Note: the PDK is modified. The flow below ran on ASAP7 with modified .lib files, in which the cells' delays, pin capacitances and power were randomly rescaled. The results are therefore not those of the original ASAP7. The other PDK files (.lef, .gds, wire RC) are unchanged.

==> src/rtl/mem_bus_arbiter.sv <==
// Memory port arbiter for the NLP-16AF core: CPU has priority, the external
// requester is guaranteed a slot after MAX_CPU_BURST contended CPU grants.
module mem_bus_arbiter #(
    parameter int WAIT_CYCLES   = 1,
    parameter int MAX_CPU_BURST = 4
) (
    input  logic        i_clk,
    input  logic        i_rst_n,
    input  logic        i_cpu_req,
    input  logic        i_cpu_we,
    input  logic [15:0] i_cpu_addr,
    input  logic [15:0] i_cpu_wdata,
    output logic        o_cpu_ack,
    input  logic        i_ext_req,
    input  logic        i_ext_we,
    input  logic [15:0] i_ext_addr,
    input  logic [15:0] i_ext_wdata,
    output logic        o_ext_ack,
    output logic [15:0] o_rdata,
    output logic [1:0]  o_grant,
    output logic        o_mem_cs,
    output logic        o_mem_we,
    output logic [15:0] o_mem_addr,
    output logic [15:0] o_mem_wdata,
    input  logic [15:0] i_mem_rdata
);

    localparam logic [1:0] ST_IDLE   = 2'd0;
    localparam logic [1:0] ST_ACCESS = 2'd1;
    localparam logic [1:0] ST_DONE   = 2'd2;

    localparam logic [3:0] WAIT_INIT = 4'(WAIT_CYCLES);
    localparam logic [3:0] BURST_MAX = 4'(MAX_CPU_BURST);

    logic [1:0] state;
    logic [3:0] wait_cnt;
    logic [3:0] burst_cnt;
    logic       ext_wins;
    logic       cpu_wins;
    logic [3:0] burst_next;

    // External port only overtakes a requesting CPU once the burst budget is used up
    always_comb begin
        ext_wins   = i_ext_req && (!i_cpu_req || burst_cnt == BURST_MAX);
        cpu_wins   = i_cpu_req && !ext_wins;
        burst_next = 4'd0;
        if (i_ext_req) begin
            burst_next = (burst_cnt == BURST_MAX) ? burst_cnt : burst_cnt + 4'd1;
        end
    end

    always_ff @(posedge i_clk or negedge i_rst_n) begin
        if (!i_rst_n) begin
            state       <= ST_IDLE;
            wait_cnt    <= 4'd0;
            burst_cnt   <= 4'd0;
            o_cpu_ack   <= 1'b0;
            o_ext_ack   <= 1'b0;
            o_grant     <= 2'b00;
            o_mem_cs    <= 1'b0;
            o_mem_we    <= 1'b0;
            o_mem_addr  <= 16'h0000;
            o_mem_wdata <= 16'h0000;
            o_rdata     <= 16'h0000;
        end else begin
            case (state)
                ST_IDLE: begin
                    o_cpu_ack <= 1'b0;
                    o_ext_ack <= 1'b0;
                    if (ext_wins) begin
                        o_mem_we    <= i_ext_we;
                        o_mem_addr  <= i_ext_addr;
                        o_mem_wdata <= i_ext_wdata;
                        o_mem_cs    <= 1'b1;
                        o_grant     <= 2'b10;
                        wait_cnt    <= WAIT_INIT;
                        burst_cnt   <= 4'd0;
                        state       <= ST_ACCESS;
                    end else if (cpu_wins) begin
                        o_mem_we    <= i_cpu_we;
                        o_mem_addr  <= i_cpu_addr;
                        o_mem_wdata <= i_cpu_wdata;
                        o_mem_cs    <= 1'b1;
                        o_grant     <= 2'b01;
                        wait_cnt    <= WAIT_INIT;
                        burst_cnt   <= burst_next;
                        state       <= ST_ACCESS;
                    end else begin
                        o_mem_cs <= 1'b0;
                        o_mem_we <= 1'b0;
                        o_grant  <= 2'b00;
                    end
                end
                ST_ACCESS: begin
                    if (wait_cnt != 4'd0) begin
                        wait_cnt <= wait_cnt - 4'd1;
                    end else begin
                        if (!o_mem_we) begin
                            o_rdata <= i_mem_rdata;
                        end
                        o_mem_cs  <= 1'b0;
                        o_mem_we  <= 1'b0;
                        o_cpu_ack <= o_grant[0];
                        o_ext_ack <= o_grant[1];
                        state     <= ST_DONE;
                    end
                end
                ST_DONE: begin
                    // Requests are deliberately ignored here so the requester can drop or re-present
                    o_cpu_ack <= 1'b0;
                    o_ext_ack <= 1'b0;
                    o_grant   <= 2'b00;
                    state     <= ST_IDLE;
                end
                default: begin
                    o_cpu_ack <= 1'b0;
                    o_ext_ack <= 1'b0;
                    o_grant   <= 2'b00;
                    o_mem_cs  <= 1'b0;
                    o_mem_we  <= 1'b0;
                    state     <= ST_IDLE;
                end
            endcase
        end
    end

    a_ack_exclusive: assert property (@(posedge i_clk) disable iff (!i_rst_n)
        !(o_cpu_ack && o_ext_ack));
    a_grant_onehot: assert property (@(posedge i_clk) disable iff (!i_rst_n)
        o_grant != 2'b11);
    a_we_needs_cs: assert property (@(posedge i_clk) disable iff (!i_rst_n)
        !(o_mem_we && !o_mem_cs));

endmodule
==> config.mk <==
export PLATFORM = asap7
export DESIGN_NAME = mem_bus_arbiter
export DESIGN_NICKNAME = d
export VERILOG_FILES = /design/src/rtl/mem_bus_arbiter.sv
export SDC_FILE = /design/constraint.sdc
export NUM_CORES = 1
export LEC_CHECK = 0
export ABC_AREA = 1
export BUFFER_PORTS_ARGS = -buffer_cell BUFx2_ASAP7_75t_R
export CAP_MARGIN = 30
export CORE_UTILIZATION = 50
export CORNER = TC
export DETAILED_ROUTE_END_ITERATION = 8
export MAX_ROUTING_LAYER = M5
export PLACE_DENSITY = 0.9
export RECOVER_POWER = 100
export SLEW_MARGIN = 20
export SYNTH_ARGS = -nofsm -noshare
export SYNTH_HDL_FRONTEND = slang
export SYNTH_SLANG_ARGS = --single-unit
export TC_NLDM_LIB_FILES = /design/modified/asap7sc7p5t_AO_RVT_TT_nldm_211120.lib /design/modified/asap7sc7p5t_INVBUF_RVT_TT_nldm_220122.lib /design/modified/asap7sc7p5t_OA_RVT_TT_nldm_211120.lib /design/modified/asap7sc7p5t_SIMPLE_RVT_TT_nldm_211120.lib /design/modified/asap7sc7p5t_SEQ_RVT_TT_nldm_220123.lib
export TNS_END_PERCENT = 20
==> constraint.sdc <==
# times in ps, capacitances in fF
create_clock -name i_clk -period 420 [get_ports i_clk]
set_input_delay 21 -clock i_clk [delete_from_list [all_inputs] [get_ports i_clk]]
set_output_delay 21 -clock i_clk [all_outputs]
set_load 10 [all_outputs]
==> asap7_excerpts/config.mk <==
# Excerpt of asap7/config.mk
# A value set with ?= is a default, which the design's own settings replace.
export DONT_USE_CELLS          = *x1p*_ASAP7* *xp*_ASAP7*
export DONT_USE_CELLS          += SDF* ICG*
export IO_PLACER_H             ?= M4
export IO_PLACER_V             ?= M5
export PLACE_DENSITY ?= 0.60
export MIN_ROUTING_LAYER       ?= M2
export MIN_CLK_ROUTING_LAYER   ?= M4
export MAX_ROUTING_LAYER       ?= M7
==> asap7_excerpts/tech.lef <==
# Excerpt of asap7/lef/asap7_tech_1x_201209.lef
LAYER M2
  TYPE ROUTING ;
  DIRECTION HORIZONTAL ;
  WIDTH 0.018 ;
  PITCH 0.045 0.036 ;
END M2
LAYER M3
  TYPE ROUTING ;
  DIRECTION VERTICAL ;
  PITCH 0.036 ;
  WIDTH 0.018 ;
END M3
LAYER M4
  TYPE ROUTING ;
  DIRECTION HORIZONTAL ;
  PITCH 0.048 ;
  WIDTH 0.024 ;
END M4
LAYER M5
  TYPE ROUTING ;
  DIRECTION VERTICAL ;
  PITCH 0.048 ;
  WIDTH 0.024 ;
END M5
LAYER M6
  TYPE ROUTING ;
  DIRECTION HORIZONTAL ;
  PITCH 0.064 ;
  WIDTH 0.032 ;
END M6
LAYER M7
  TYPE ROUTING ;
  DIRECTION VERTICAL ;
  PITCH 0.064 ;
  WIDTH 0.032 ;
  TYPE ROUTING ;
  DIRECTION VERTICAL ;
END M7
# Excerpt of asap7/lef/asap7sc7p5t_28_R_1x_220121a.lef
SITE asap7sc7p5t
  CLASS CORE ;
  SIZE 0.054 BY 0.270 ;
END asap7sc7p5t
==> asap7_excerpts/setRC.tcl <==
# Excerpt of asap7/setRC.tcl
# kohm/um and fF/um, for estimates until the routed wires are extracted.
set_layer_rc -layer M2 -resistance 4.62311E-02 -capacitance 1.84542E-01
set_layer_rc -layer M3 -resistance 3.63251E-02 -capacitance 1.53955E-01
set_layer_rc -layer M4 -resistance 2.03083E-02 -capacitance 1.89434E-01
set_layer_rc -layer M5 -resistance 1.93005E-02 -capacitance 1.71593E-01
set_layer_rc -layer M6 -resistance 1.18619E-02 -capacitance 1.76146E-01
set_layer_rc -layer M7 -resistance 1.25311E-02 -capacitance 1.47030E-01
set_wire_rc -signal -resistance 3.23151E-02 -capacitance 1.73323E-01
set_wire_rc -clock -resistance 5.13971E-02 -capacitance 1.44549E-01
==> asap7_excerpts/modified/cells.lib <==
/* modified .lib (not the original values) */
/* Excerpt of the modified library that the flow read. It holds, for a selection of cell families,
   the type with the most instances after synthesis (run 1). Some cells of the worst setup path
   after layout (run 1) are included. Delay tables are given for some arcs of that path, cut to the
   rows and columns near its slews and loads. The other tables are samples, cut to their first index
   points. All files have the units and conditions of the first. Other cells, attributes and tables
   are omitted. */
/* /design/modified/asap7sc7p5t_AO_RVT_TT_nldm_211120.lib (modified) */
library (asap7sc7p5t_AO_RVT_TT_nldm_211120) {
  delay_model : table_lookup;
  capacitive_load_unit (1,ff);
  leakage_power_unit : "1pW";
  time_unit : "1ps";
  voltage_unit : "1V";
  input_threshold_pct_fall : 50;
  input_threshold_pct_rise : 50;
  nom_voltage : 0.7;
  output_threshold_pct_fall : 50;
  output_threshold_pct_rise : 50;
  slew_lower_threshold_pct_fall : 10;
  slew_lower_threshold_pct_rise : 10;
  slew_upper_threshold_pct_fall : 90;
  slew_upper_threshold_pct_rise : 90;
  lu_table_template (delay_template_7x7_x1) {
    variable_1 : input_net_transition;
    variable_2 : total_output_net_capacitance;
  }
  cell (AO21x1_ASAP7_75t_R) {
    area : 0.08748;
    leakage_power () {
      value : 141.96;
    }
    pin (Y) {
      direction : output;
      function : "(A1 * A2) + (B)";
      max_capacitance : 46.08;
      timing () {
        related_pin : "A1";
        timing_sense : positive_unate;
        timing_type : combinational;
        cell_rise (delay_template_7x7_x1) {
          index_1 ("5, 10");
          index_2 ("0.72, 1.44");
          values ( \
            "24.233, 28.9894", \
            "25.8432, 30.5973" \
          );
        }
      }
    }
    pin (A1) {
      direction : input;
      capacitance : 0.66167;
    }
    pin (A2) {
      direction : input;
      capacitance : 0.678324;
    }
    pin (B) {
      direction : input;
      capacitance : 0.679177;
    }
  }
}
/* /design/modified/asap7sc7p5t_INVBUF_RVT_TT_nldm_220122.lib (modified) */
library (asap7sc7p5t_INVBUF_RVT_TT_nldm_211120) {
  lu_table_template (delay_template_7x7_x1) {
    variable_1 : input_net_transition;
    variable_2 : total_output_net_capacitance;
  }
  cell (BUFx2_ASAP7_75t_R) {
    area : 0.0729;
    leakage_power () {
      value : 162.347;
    }
    pin (Y) {
      direction : output;
      function : "A";
      max_capacitance : 92.16;
      timing () {
        related_pin : "A";
        timing_sense : positive_unate;
        timing_type : combinational;
        cell_rise (delay_template_7x7_x1) {
          index_1 ("20, 40");
          index_2 ("1.44, 2.88");
          values ( \
            "25.5389, 29.3422", \
            "31.7735, 35.696" \
          );
        }
      }
    }
    pin (A) {
      direction : input;
      capacitance : 0.678534;
    }
  }
  cell (INVx1_ASAP7_75t_R) {
    area : 0.04374;
    leakage_power () {
      value : 72.6455;
    }
    pin (Y) {
      direction : output;
      function : "!A";
      max_capacitance : 46.08;
      timing () {
        related_pin : "A";
        timing_sense : negative_unate;
        timing_type : combinational;
        cell_rise (delay_template_7x7_x1) {
          index_1 ("40, 80, 160");
          index_2 ("0.72, 1.44, 2.88");
          values ( \
            "17.8865, 23.5964, 32.1892", \
            "24.0355, 32.0606, 44.1644", \
            "32.5643, 43.6674, 60.4895" \
          );
        }
      }
    }
    pin (A) {
      direction : input;
      capacitance : 0.700519;
    }
  }
}
/* /design/modified/asap7sc7p5t_OA_RVT_TT_nldm_211120.lib (modified) */
library (asap7sc7p5t_OA_RVT_TT_nldm_211120) {
  lu_table_template (delay_template_7x7_x1) {
    variable_1 : input_net_transition;
    variable_2 : total_output_net_capacitance;
  }
  power_lut_template (power_template_7x7_x1) {
    variable_1 : input_transition_time;
    variable_2 : total_output_net_capacitance;
  }
  cell (OAI21x1_ASAP7_75t_R) {
    area : 0.11664;
    leakage_power () {
      value : 191.916;
    }
    pin (Y) {
      direction : output;
      function : "(!A1 * !A2) + (!B)";
      max_capacitance : 46.08;
      timing () {
        related_pin : "A2";
        timing_sense : negative_unate;
        timing_type : combinational;
        cell_rise (delay_template_7x7_x1) {
          index_1 ("10, 20, 40, 80");
          index_2 ("0.72, 1.44, 2.88, 5.76");
          values ( \
            "17.1856, 21.3663, 29.6693, 46.1102", \
            "20.8127, 25.2968, 33.5985, 50.0538", \
            "26.1232, 31.4755, 41.0252, 57.9104", \
            "33.6709, 40.2049, 52.2191, 72.1836" \
          );
        }
      }
      internal_power () {
        related_pin : "B";
        when : "(!A1 * A2)";
        rise_power (power_template_7x7_x1) {
          index_1 ("5, 10");
          index_2 ("0.72, 1.44, 2.88");
          values ( \
            "0.387618, 0.391782, 0.398471", \
            "0.376328, 0.383868, 0.386608" \
          );
        }
      }
    }
    pin (A1) {
      direction : input;
      capacitance : 1.25701;
    }
    pin (A2) {
      direction : input;
      capacitance : 1.07632;
    }
    pin (B) {
      direction : input;
      capacitance : 1.41328;
    }
  }
}
/* /design/modified/asap7sc7p5t_SIMPLE_RVT_TT_nldm_211120.lib (modified) */
library (asap7sc7p5t_SIMPLE_RVT_TT_nldm_211120) {
  lu_table_template (delay_template_7x7_x1) {
    variable_1 : input_net_transition;
    variable_2 : total_output_net_capacitance;
  }
  power_lut_template (power_template_7x7_x1) {
    variable_1 : input_transition_time;
    variable_2 : total_output_net_capacitance;
  }
  cell (AND2x2_ASAP7_75t_R) {
    area : 0.08748;
    leakage_power () {
      value : 290.585;
    }
    pin (Y) {
      direction : output;
      function : "(A * B)";
      max_capacitance : 92.16;
    }
    pin (A) {
      direction : input;
      capacitance : 0.517159;
    }
    pin (B) {
      direction : input;
      capacitance : 0.563165;
    }
  }
  cell (AND2x4_ASAP7_75t_R) {
    area : 0.1458;
    pin (Y) {
      direction : output;
      function : "(A * B)";
      max_capacitance : 184.32;
      timing () {
        related_pin : "B";
        timing_sense : positive_unate;
        timing_type : combinational;
        cell_rise (delay_template_7x7_x1) {
          index_1 ("20, 40, 80");
          index_2 ("2.88, 5.76");
          values ( \
            "30.624, 35.3021", \
            "37.0371, 41.8324", \
            "45.5553, 50.3979" \
          );
        }
      }
    }
    pin (A) {
      direction : input;
      capacitance : 1.09442;
    }
    pin (B) {
      direction : input;
      capacitance : 1.05547;
    }
  }
  cell (NAND2x1_ASAP7_75t_R) {
    area : 0.08748;
    leakage_power () {
      value : 120.431;
    }
    pin (Y) {
      direction : output;
      function : "(!A) + (!B)";
      max_capacitance : 46.08;
      timing () {
        related_pin : "B";
        timing_sense : negative_unate;
        timing_type : combinational;
        cell_fall (delay_template_7x7_x1) {
          index_1 ("20, 40");
          index_2 ("0.72, 1.44");
          values ( \
            "16.2431, 20.843", \
            "20.5169, 26.8697" \
          );
        }
      }
    }
    pin (A) {
      direction : input;
      capacitance : 1.0892;
    }
    pin (B) {
      direction : input;
      capacitance : 1.08936;
    }
  }
  cell (NOR2x1_ASAP7_75t_R) {
    area : 0.08748;
    leakage_power () {
      value : 118.17;
    }
    pin (Y) {
      direction : output;
      function : "(!A * !B)";
      max_capacitance : 46.08;
      timing () {
        related_pin : "A";
        timing_sense : negative_unate;
        timing_type : combinational;
        cell_rise (delay_template_7x7_x1) {
          index_1 ("5, 10");
          index_2 ("0.72, 1.44, 2.88");
          values ( \
            "15.3836, 20.0341, 29.1955", \
            "17.8759, 22.563, 31.7721" \
          );
        }
      }
      internal_power () {
        related_pin : "B";
        rise_power (power_template_7x7_x1) {
          index_1 ("5, 10, 20");
          index_2 ("0.72, 1.44, 2.88");
          values ( \
            "0.278259, 0.283712, 0.287631", \
            "0.269437, 0.277828, 0.280156", \
            "0.26338, 0.267851, 0.272819" \
          );
        }
      }
    }
    pin (A) {
      direction : input;
      capacitance : 1.33181;
    }
    pin (B) {
      direction : input;
      capacitance : 1.35285;
    }
  }
  cell (OR2x2_ASAP7_75t_R) {
    area : 0.08748;
    leakage_power () {
      value : 150.186;
    }
    pin (Y) {
      direction : output;
      function : "(A) + (B)";
      max_capacitance : 92.16;
      timing () {
        related_pin : "A";
        timing_sense : positive_unate;
        timing_type : combinational;
        cell_rise (delay_template_7x7_x1) {
          index_1 ("5, 10");
          index_2 ("1.44, 2.88");
          values ( \
            "25.2316, 29.8324", \
            "27.6375, 32.26" \
          );
        }
      }
    }
    pin (A) {
      direction : input;
      capacitance : 0.46618;
    }
    pin (B) {
      direction : input;
      capacitance : 0.479103;
    }
  }
  cell (TIEHIx1_ASAP7_75t_R) {
    area : 0.04374;
    leakage_power () {
      value : 1.49938;
    }
    pin (H) {
      direction : output;
      function : "1";
    }
  }
  cell (XOR2x2_ASAP7_75t_R) {
    area : 0.16038;
    leakage_power () {
      value : 349.371;
    }
    pin (Y) {
      direction : output;
      function : "(A * !B) + (!A * B)";
      max_capacitance : 92.16;
      timing () {
        related_pin : "A";
        timing_sense : positive_unate;
        timing_type : combinational;
        when : "!B";
        cell_rise (delay_template_7x7_x1) {
          index_1 ("5, 10");
          index_2 ("1.44, 2.88");
          values ( \
            "30.6844, 35.8884", \
            "32.2913, 37.4917" \
          );
        }
      }
    }
    pin (A) {
      direction : input;
      capacitance : 0.856378;
    }
    pin (B) {
      direction : input;
      capacitance : 0.903989;
    }
  }
}
/* /design/modified/asap7sc7p5t_SEQ_RVT_TT_nldm_220123.lib (modified) */
library (asap7sc7p5t_SEQ_RVT_TT_nldm_220123) {
  lu_table_template (delay_template_7x7) {
    variable_1 : input_net_transition;
    variable_2 : total_output_net_capacitance;
  }
  power_lut_template (passive_power_template_7x1) {
    variable_1 : input_transition_time;
  }
  cell (DFFASRHQNx1_ASAP7_75t_R) {
    area : 0.37908;
    leakage_power () {
      value : 421.29;
    }
    pin (QN) {
      direction : output;
      function : "IQN";
      max_capacitance : 46.08;
      timing () {
        related_pin : "CLK";
        timing_sense : non_unate;
        timing_type : rising_edge;
        cell_fall (delay_template_7x7) {
          index_1 ("40, 80, 160");
          index_2 ("1.44, 2.88, 5.76");
          values ( \
            "95.057, 107.604, 126.145", \
            "106.398, 118.949, 137.495", \
            "121.885, 134.418, 152.965" \
          );
        }
      }
    }
    pin (CLK) {
      direction : input;
      capacitance : 0.601769;
      internal_power () {
        when : "(!D * !RESETN * !SETN * !QN)";
        rise_power (passive_power_template_7x1) {
          index_1 ("5, 10");
          values ( \
            "0.288375, 0.285237" \
          );
        }
      }
    }
    pin (D) {
      direction : input;
      capacitance : 0.730183;
    }
    pin (RESETN) {
      direction : input;
      capacitance : 0.961727;
    }
    pin (SETN) {
      direction : input;
      capacitance : 1.40329;
    }
    ff (IQN,IQNN) {
      clear : "!SETN";
      clocked_on : "CLK";
      next_state : "!D";
      preset : "!RESETN";
    }
  }
}
# results with the modified .lib
The excerpt's cells in the synthesized netlist (run 1).
Cells by type: OAI21x1 (number 71, area of all instances 8.281 um^2); INVx1 (number 65, area of all instances 2.843 um^2); DFFASRHQNx1 (number 64, area of all instances 24.261 um^2); NOR2x1 (number 49, area of all instances 4.287 um^2); AO21x1 (number 38, area of all instances 3.324 um^2); AND2x2 (number 23, area of all instances 2.012 um^2); OR2x2 (number 17, area of all instances 1.487 um^2); BUFx2 (number 11, area of all instances 0.802 um^2); NAND2x1 (number 9, area of all instances 0.787 um^2); AND2x4 (number 4, area of all instances 0.583 um^2); XOR2x2 (number 2, area of all instances 0.321 um^2); TIEHIx1 (number 1, area of all instances 0.044 um^2); types not in the excerpt (13) (number 29, area of all instances 3.280 um^2); all cells (number 383, area of all instances 52.313 um^2).

Worst setup path after layout (run 1), arc by arc. Extracted parasitics: loads include the wires, and delays are computed at the effective capacitance, not at the whole load.

Path kind: flip-flop to flip-flop. Clock arrival at the launching flip-flop: 82.4 ps.

Arcs: DFFASRHQNx1 (timing arc CLK->QN, transitions rise->fall, input wire delay 0.0 ps, slew at the input 48.3 ps, fanout 2, output load 1.66 fF, cell delay 99.2 ps); INVx1 (timing arc A->Y, transitions fall->rise, input wire delay 0.1 ps, slew at the input 40.8 ps, fanout 3, output load 2.88 fF, cell delay 32.3 ps); NAND2x1 (timing arc B->Y, transitions rise->fall, input wire delay 0.3 ps, slew at the input 39.0 ps, fanout 1, output load 1.16 fF, cell delay 24.1 ps); OAI21x1 (timing arc A2->Y, transitions fall->rise, input wire delay 0.1 ps, slew at the input 27.7 ps, fanout 4, output load 3.63 fF, cell delay 40.7 ps); AND2x4 (timing arc B->Y, transitions rise->rise, input wire delay 0.2 ps, slew at the input 62.4 ps, fanout 3, output load 3.88 fF, cell delay 43.2 ps); BUFx3 (timing arc A->Y, transitions rise->rise, input wire delay 0.7 ps, slew at the input 20.5 ps, fanout 20, output load 26.16 fF, cell delay 58.3 ps); OAI21x1 (timing arc A2->Y, transitions rise->fall, input wire delay 9.4 ps, slew at the input 104.3 ps, fanout 1, output load 1.29 fF, cell delay 33.3 ps); OAI21x1 (timing arc A2->Y, transitions fall->rise, input wire delay 0.1 ps, slew at the input 40.9 ps, fanout 1, output load 0.85 fF, cell delay 27.3 ps); BUFx2 (timing arc A->Y, transitions rise->rise, input wire delay 0.1 ps, slew at the input 32.9 ps, fanout 1, output load 1.45 fF, cell delay 29.5 ps).

Arrival: 481.6 ps. Data required time: 480.4 ps. Path slack: -1.1 ps.

# results with the modified .lib
==> results of run 1 <==
-- final timing paths --
path	start	end	slack (ps)	cells after the start
setup / recovery	burst_cnt[2]	o_mem_wdata[4]	-1	8
hold / removal	i_ext_wdata[8]	o_mem_wdata[8]	3	5
setup reg to reg	burst_cnt[2]	o_mem_wdata[4]	-1	8
hold reg to reg	wait_cnt[1]	wait_cnt[1]	80	1
max in group asynchronous	i_rst_n	burst_cnt[0]	258	6
min in group asynchronous	i_rst_n	o_mem_wdata[7]	30	6
-- flip-flops by register name, summed over array words and instances (netlist names) --
| name | flops |
|---|---|
| wait_cnt | 4 |
| burst_cnt | 4 |
| o_mem_wdata | 16 |
| o_mem_we | 1 |
| o_mem_addr | 16 |
| o_mem_cs | 1 |
| o_cpu_ack | 1 |
| o_grant | 2 |
| o_rdata | 16 |
| state | 2 |
| o_ext_ack | 1 |
-- where the power goes --
part	switching (mW)	total (mW)	internal, mW
clock network	0.0800	0.114	0.0344
logic	0.608	0.926	0.318
registers	0.0683	0.387	0.319
total	0.757	1.43	0.672
-- worst reg2reg max path, stage delays in order (launching register included) --
cell and delay [ps]:
DFFASRHQNx1 99, INVx1 32, NAND2x1 24, OAI21x1 41
AND2x4 43, BUFx3 59, OAI21x1 43, OAI21x1 27
BUFx2 30
-- placed cells by master, fill, tap and decap left out, drive strengths merged --
| master | instances |
|---|---|
| AND2 | 27 |
| AND3 | 6 |
| AND4 | 1 |
| AO21 | 38 |
| AO22 | 1 |
| AOI21 | 2 |
| BUF | 333 |
| DFFASRHQN | 64 |
| INV | 71 |
| NAND2 | 13 |
| NOR2 | 49 |
| OAI21 | 71 |
| OAI22 | 1 |
| OR2 | 17 |
| OR3 | 3 |
| OR4 | 1 |
| TIEHI | 64 |
| XOR2 | 2 |
-- synth_stat cells --
master and instances:
OAI21x1 71, OR4x1 1, NOR2x1 49, NAND2x1 9, AND4x1 1, AND2x4 4
OAI22x1 1, AND3x1 5, OR2x2 17, AOI21x1 2, AND2x2 23, OR3x1 3
INVx2 1, AO22x1 1, BUFx2 11, BUFx3 2, INVx3 1, TIEHIx1 1
XOR2x2 2, NAND2x2 4, AND3x2 1, INVx1 65, DFFASRHQNx1 64, BUFx6f 6
AO21x1 38
-- what timing repair did --
item / CTS / global route
hold buffers: 134 / 37
setup buffers: 0 / 1
hold endpoints to repair: 102 / 39
endpoints found under the setup margin: 0 / 7
-- cell type report --
type                    instances  area (um2)  share of cell area (%)
clock buffers                  12       0.875                    1.09
clock inverters                 4       0.306                   0.382
inverters                      67        2.97                    3.71
multi-input cells             232        23.1                    28.8
flip-flops and latches         64        24.3                    30.3
well taps                      74        2.16                    2.69
tie cells                      64        2.80                    3.49
repair buffers                321        23.7                    29.5
-- kinds of logic (layout without fill, tap and decap cells) --
| group | Yosys count | count (layout) | share of synthesized area, % |
|---|---|---|---|
| AO/OA/AOI/OAI | 113 | 113 | 23.2 |
| AND/OR/NAND/NOR | 117 | 117 | 20.5 |
| flip-flops | 64 | 64 | 46.4 |
| buffers and inverters | 86 | 404 | 9.23 |
| other | 1 | 64 | 0.0836 |
| XOR/XNOR | 2 | 2 | 0.613 |
-- routing by layer --
| metal | vias to the layer above | global-route usage [%] | routed length [um] |
|---|---|---|---|
| M2 | 2627 | 22.8 | 436 |
| M4 | 111 | 3.58 | 171 |
| M6 | 0 | - | 0 |
| M1 | 1881 | - | - |
| M5 | 0 | 5.44 | 113 |
| M3 | 450 | 26.1 | 795 |
| M7 | - | - | 0 |
-- through the flow --
| step | TNS (ps) | hold WS (ps) | setup WS (ps) |
|---|---|---|---|
| finish | -1.14 | 2.94 | -1.14 |
| floorplan | 0 | -8.20 | 48.6 |
| global placement | 0 | 55.6 | 39.4 |
| detailed placement | 0 | 56.2 | 29.2 |
| global route | -26.7 | 0.0107 | -9.25 |
| CTS | 0 | -34.5 | 6.98 |
==> metrics, run 1 <==
run status=complete, but fails checks; failing checks=setup timing; drt wl/cell=about 1.8 um; crit path time final=421 ps; IO buf count=around 140; Yosys cell types=25; routability cong.=0.576; Max-slew headroom=1.67%; Worst path max stage delay=99 ps; Starting Density=51.6%; CTS tree=built; static leakage=74.5 nW; post-synthesis sequential area ratio=46.4%; critical path cell sequence=INVx1 -> NAND2x1 -> OAI21x1 -> AND2x4 -> BUFx3 -> OAI21x1 -> OAI21x1 -> BUFx2; slack of the critical path=-1.14 ps; Post-Syn Area=52.3 um2; core area=~100 um2; Ports=140; critical path's slowest cell=DFFASRHQNx1; number of synthesized register bits=64; critical path's most frequent cell=OAI21x1; CTS buffer count=9; dpl cells=650; grt ovf=0; top cells by area, synth=DFFASRHQNx1, OAI21x1, NOR2x1; initial DRC count=91; Die Height=around 12 um; top-area cell type share of the netlist area=46.4%; crit path capture type=flop; Detailed Routing Iterations Pass 1=3; total power=1.43 mW; Slew Viols, Final=0; number of global-route vias before repair=just under 5000; Inserted Diodes=0; Clock Sinks=64; Post-Layout Cell Count=838; Startpoint Class=flop; CP Buf/Inv Count=3; Final nets=845; H-tree Lvls=3; area growth from synthesis to layout=53.1%; Setup Skew=about 9 ps; drt drc=0; Total Routing Usage GR=15.5%; first-pass GRT wire length=2280 um; clk slew on worst S/H paths=48 ps; final hold violation count=0; Routed WL=1520 um; P per Cell Area=17800 mW/mm2; critical path class=flop to flop; die area=150 um2; antenna violation net count after detailed routing=0; Finished Core Util=79.0%; filler cell count=approximately 390; Ys Warns=1; root buf cell=BUFx2; die width=around 12 um; dpl cell area=66.5 um2; Max Clock Freq=2.37 GHz; clock buffer depth=2; via count=5069; fin crit share=100%; max-cap violations=0; CP arrival=482 ps; Hold/Removal Path Class=input pin to flop; worst skew pair latency=roughly 82 ps; CP top delay family=buffers and inverters; Crit Path Max Fanout=20; Post-Synthesis Cells=~380; Synth area leader=DFFASRHQNx1; share of cells above drive strength 1=50.9%; Design Area, Final=~80 um2; Row Count=37; Peak VDD IR=around 0.0073 V; largest net degree at the start of global routing=52; mean area per synthesized cell=0.137 um2; RSZ-0062 raised after global routing=yes; Critical Path RT=480 ps; worst slew pin tran=315 ps; setup violators final=1; DR vias/cell=between 6 and 7; DP Wirelength=roughly 900 um
(Power assumes the default switching activity.)
==> inputs of run 2 (changes only) <==
--- a/config.mk
+++ b/config.mk
@@ -10,6 +10,7 @@
 export CAP_MARGIN = 30
 export CORE_UTILIZATION = 50
 export CORNER = TC
+export CTS_BUF_LIST = BUFx16f_ASAP7_75t_R
 export DETAILED_ROUTE_END_ITERATION = 8
 export MAX_ROUTING_LAYER = M5
 export PLACE_DENSITY = 0.9
==> constraint.sdc (replaced) <==
# times in ps, capacitances in fF
create_clock -name i_clk -period 420 [get_ports i_clk]
set_input_delay 42 -clock i_clk [delete_from_list [all_inputs] [get_ports i_clk]]
set_output_delay 42 -clock i_clk [all_outputs]
set_load 10 [all_outputs]
# results with the modified .lib
==> run 2 against run 1 <==
  * The flow now finishes without violations
  * Die area stayed put
  * Via count is 21% lower
  * Sequential share of layout area is 4.4 points higher
  * Clock skew is 4.9 ps lower
  * Clock power is 120% higher
  * First-iteration DRC count is 15% lower
  * Routed wire length is 25% lower
  * Sequential cell count stayed put
  * Global-route usage is 3.0 points lower
  * Largest cell class unchanged
==> metrics, run 2 (synthesis results as in run 1) <==
Clock Sinks=64 (unchanged); worst slew pin tran=180 ps (-134 ps); P per Cell Area=21600 mW/mm2 (+21%); Ports=140 (unchanged); crit path capture type=flop; fin crit share=95.7% (-4.6 points); setup violators final=0 (-1); slack of the critical path=18.3 ps (+19.4 ps); DP Wirelength=880 um (-2.4%); Worst path max stage delay=105 ps (+5 ps); TNS Setup=0 ps (+1.14 ps); clock buffer depth=2 (unchanged); largest net degree at the start of global routing=57 (+9.6%); Row Count=37 (unchanged); root buf cell=BUFx16f; post-placement setup slack=32.0 ps (+2.79 ps); Crit Path Max Fanout=20 (unchanged); IO buf count=139 (unchanged); share of cells above drive strength 1=37.0% (-14 points); Total Routing Usage GR=12.5% (-3.0 points); worst skew pair latency=58 ps (-25 ps); max-cap violations=0 (unchanged); biggest regs=o_mem_addr (16), o_mem_wdata (16), o_rdata (16); Peak VDD IR=0.00807 V (+9.9%); critical path's most frequent cell=OAI21x1; final hold violation count=0 (unchanged); Routed WL=1140 um (-25%); Slew Viols, Final=0 (unchanged); commonest non-fill, non-tap cells in the layout=BUFx2, OAI21x1, INVx1; drt wl/cell=1.71 um (-5.5%); CP Buf/Inv Count=2 (-1); run status=complete, no violations; Setup Buffers After CTS=0 (unchanged); CTS buffer count=9 (unchanged); total power=1.51 mW (+5.7%); CP top delay family=simple AND/OR/NAND/NOR gates; RSZ-0062 raised after global routing=no; via count=4014 (-21%); DR vias/cell=6.00 (-0.81%); CP arrival=425 ps (-57 ps); critical path class=flop to flop; Max Clock Freq=2.49 GHz (+4.8%); area growth from synthesis to layout=33.7%; Die Height=12.2 um (unchanged); critical path cell sequence=NAND2x1 -> OAI21x1 -> AND2x4 -> INVx2 -> BUFx6f -> NOR2x1 -> OAI21x1; core area=101 um2 (unchanged); routability cong.=0.577 (about the same); register-to-register setup slack=18 ps (+19 ps); drt drc=0 (unchanged); wire length on M3=555 um (-30%); first-pass GRT wire length=1850 um (-19%); antenna violation net count after detailed routing=0 (unchanged); Max-slew headroom=43.6% (+42 points); static leakage=65.2 nW (-12%); Critical Path RT=443 ps (-37 ps); Final nets=677 (-20%); crit path time final=402 ps (-19.4 ps); Starting Density=51.6% (unchanged); clk slew on worst S/H paths=13 ps (-36 ps); Setup Skew=3.83 ps (-4.91 ps); Hold/Removal Path Class=input pin to flop; filler cell count=491 (+27%); routed wl M4=111 um (-35%); Inserted Diodes=0 (unchanged); CTS tree=built; initial DRC count=77 (-15%); Detailed Routing Iterations Pass 1=4 (+1); H-tree Lvls=3 (unchanged); grt ovf=0 (unchanged); Startpoint Class=flop; commonest non-fill, non-tap cell in the layout=BUFx2; critical path's slowest cell=DFFASRHQNx1; number of global-route vias before repair=4011 (-18%); die width=12.2 um (unchanged); M2 WL=388 um (-11%); die area=150 um2 (unchanged)
## run 2: cell count changes in the layout (fill, tap and decap cells not counted), sizes merged
cell / change
BUF: -171
INV: +2
## run 2: through the flow
stage / instances / area (um2) / util [%] / hold slack, ps
after detailed placement: 650 / 66.5 / 65.6 / 81.0
final: 669 / 69.9 / 68.9 / 20.3
after global routing: 669 / 69.9 / 68.9 / 19.7
after CTS: 665 / 69.8 / 68.8 / 17.5
after floorplan: 446 / 55.1 / - / 12.8
after global placement: 650 / 66.5 / 65.6 / 80.6
## run 2: final cells by class
| class | count | area, um2 | area share (%) |
|---|---|---|---|
| inverter | 67 | 2.97 | 4.25 |
| clock inverter | 6 | 0.408 | 0.584 |
| clock buffer | 9 | 2.89 | 4.13 |
| timing repair buffer | 153 | 11.4 | 16.3 |
| sequential | 64 | 24.3 | 34.7 |
| tap | 74 | 2.16 | 3.09 |
| multi-input combinational | 232 | 23.1 | 33.0 |
| tie | 64 | 2.80 | 4.00 |
## run 2: what timing repair did
| action | in CTS | in global routing |
|---|---|---|
| resized for setup | 0 | 0 |
| hold buffers | 0 | 2 |
| hold endpoints to repair | 0 | 10 |
## run 2: final timing paths
kind,start,endpoint,cells after the start
setup reg to reg,burst_cnt[0],o_mem_wdata[14],7
min in group asynchronous,i_rst_n,o_rdata[0],3
setup / recovery,burst_cnt[0],o_mem_wdata[14],7
hold reg to reg,wait_cnt[1],wait_cnt[1],1
max in group asynchronous,i_rst_n,o_mem_wdata[12],3
hold / removal,i_ext_wdata[7],o_mem_wdata[7],3
## run 2: worst register-to-register path, stage delays in order, from the launching register on
cell         delay (ps)
DFFASRHQNx1         105
NAND2x1              50
OAI21x1              38
AND2x4               43
INVx2                14
BUFx6f               38
NOR2x1               49
OAI21x1              30
## run 2: power by group
group          switching [mW]  internal, mW  leakage, nW  total (mW)
Clock                  0.0999         0.153         6.06       0.253
Combinational           0.582         0.287         43.3       0.869
Sequential             0.0649         0.323         15.8       0.388
## run 2: routing by layer
layer	track usage, %	share of wire, %
M3	18.7	49
M5	5.22	7.7
M7	-	0
M4	2.65	9.7
M2	20.9	34
M6	-	0
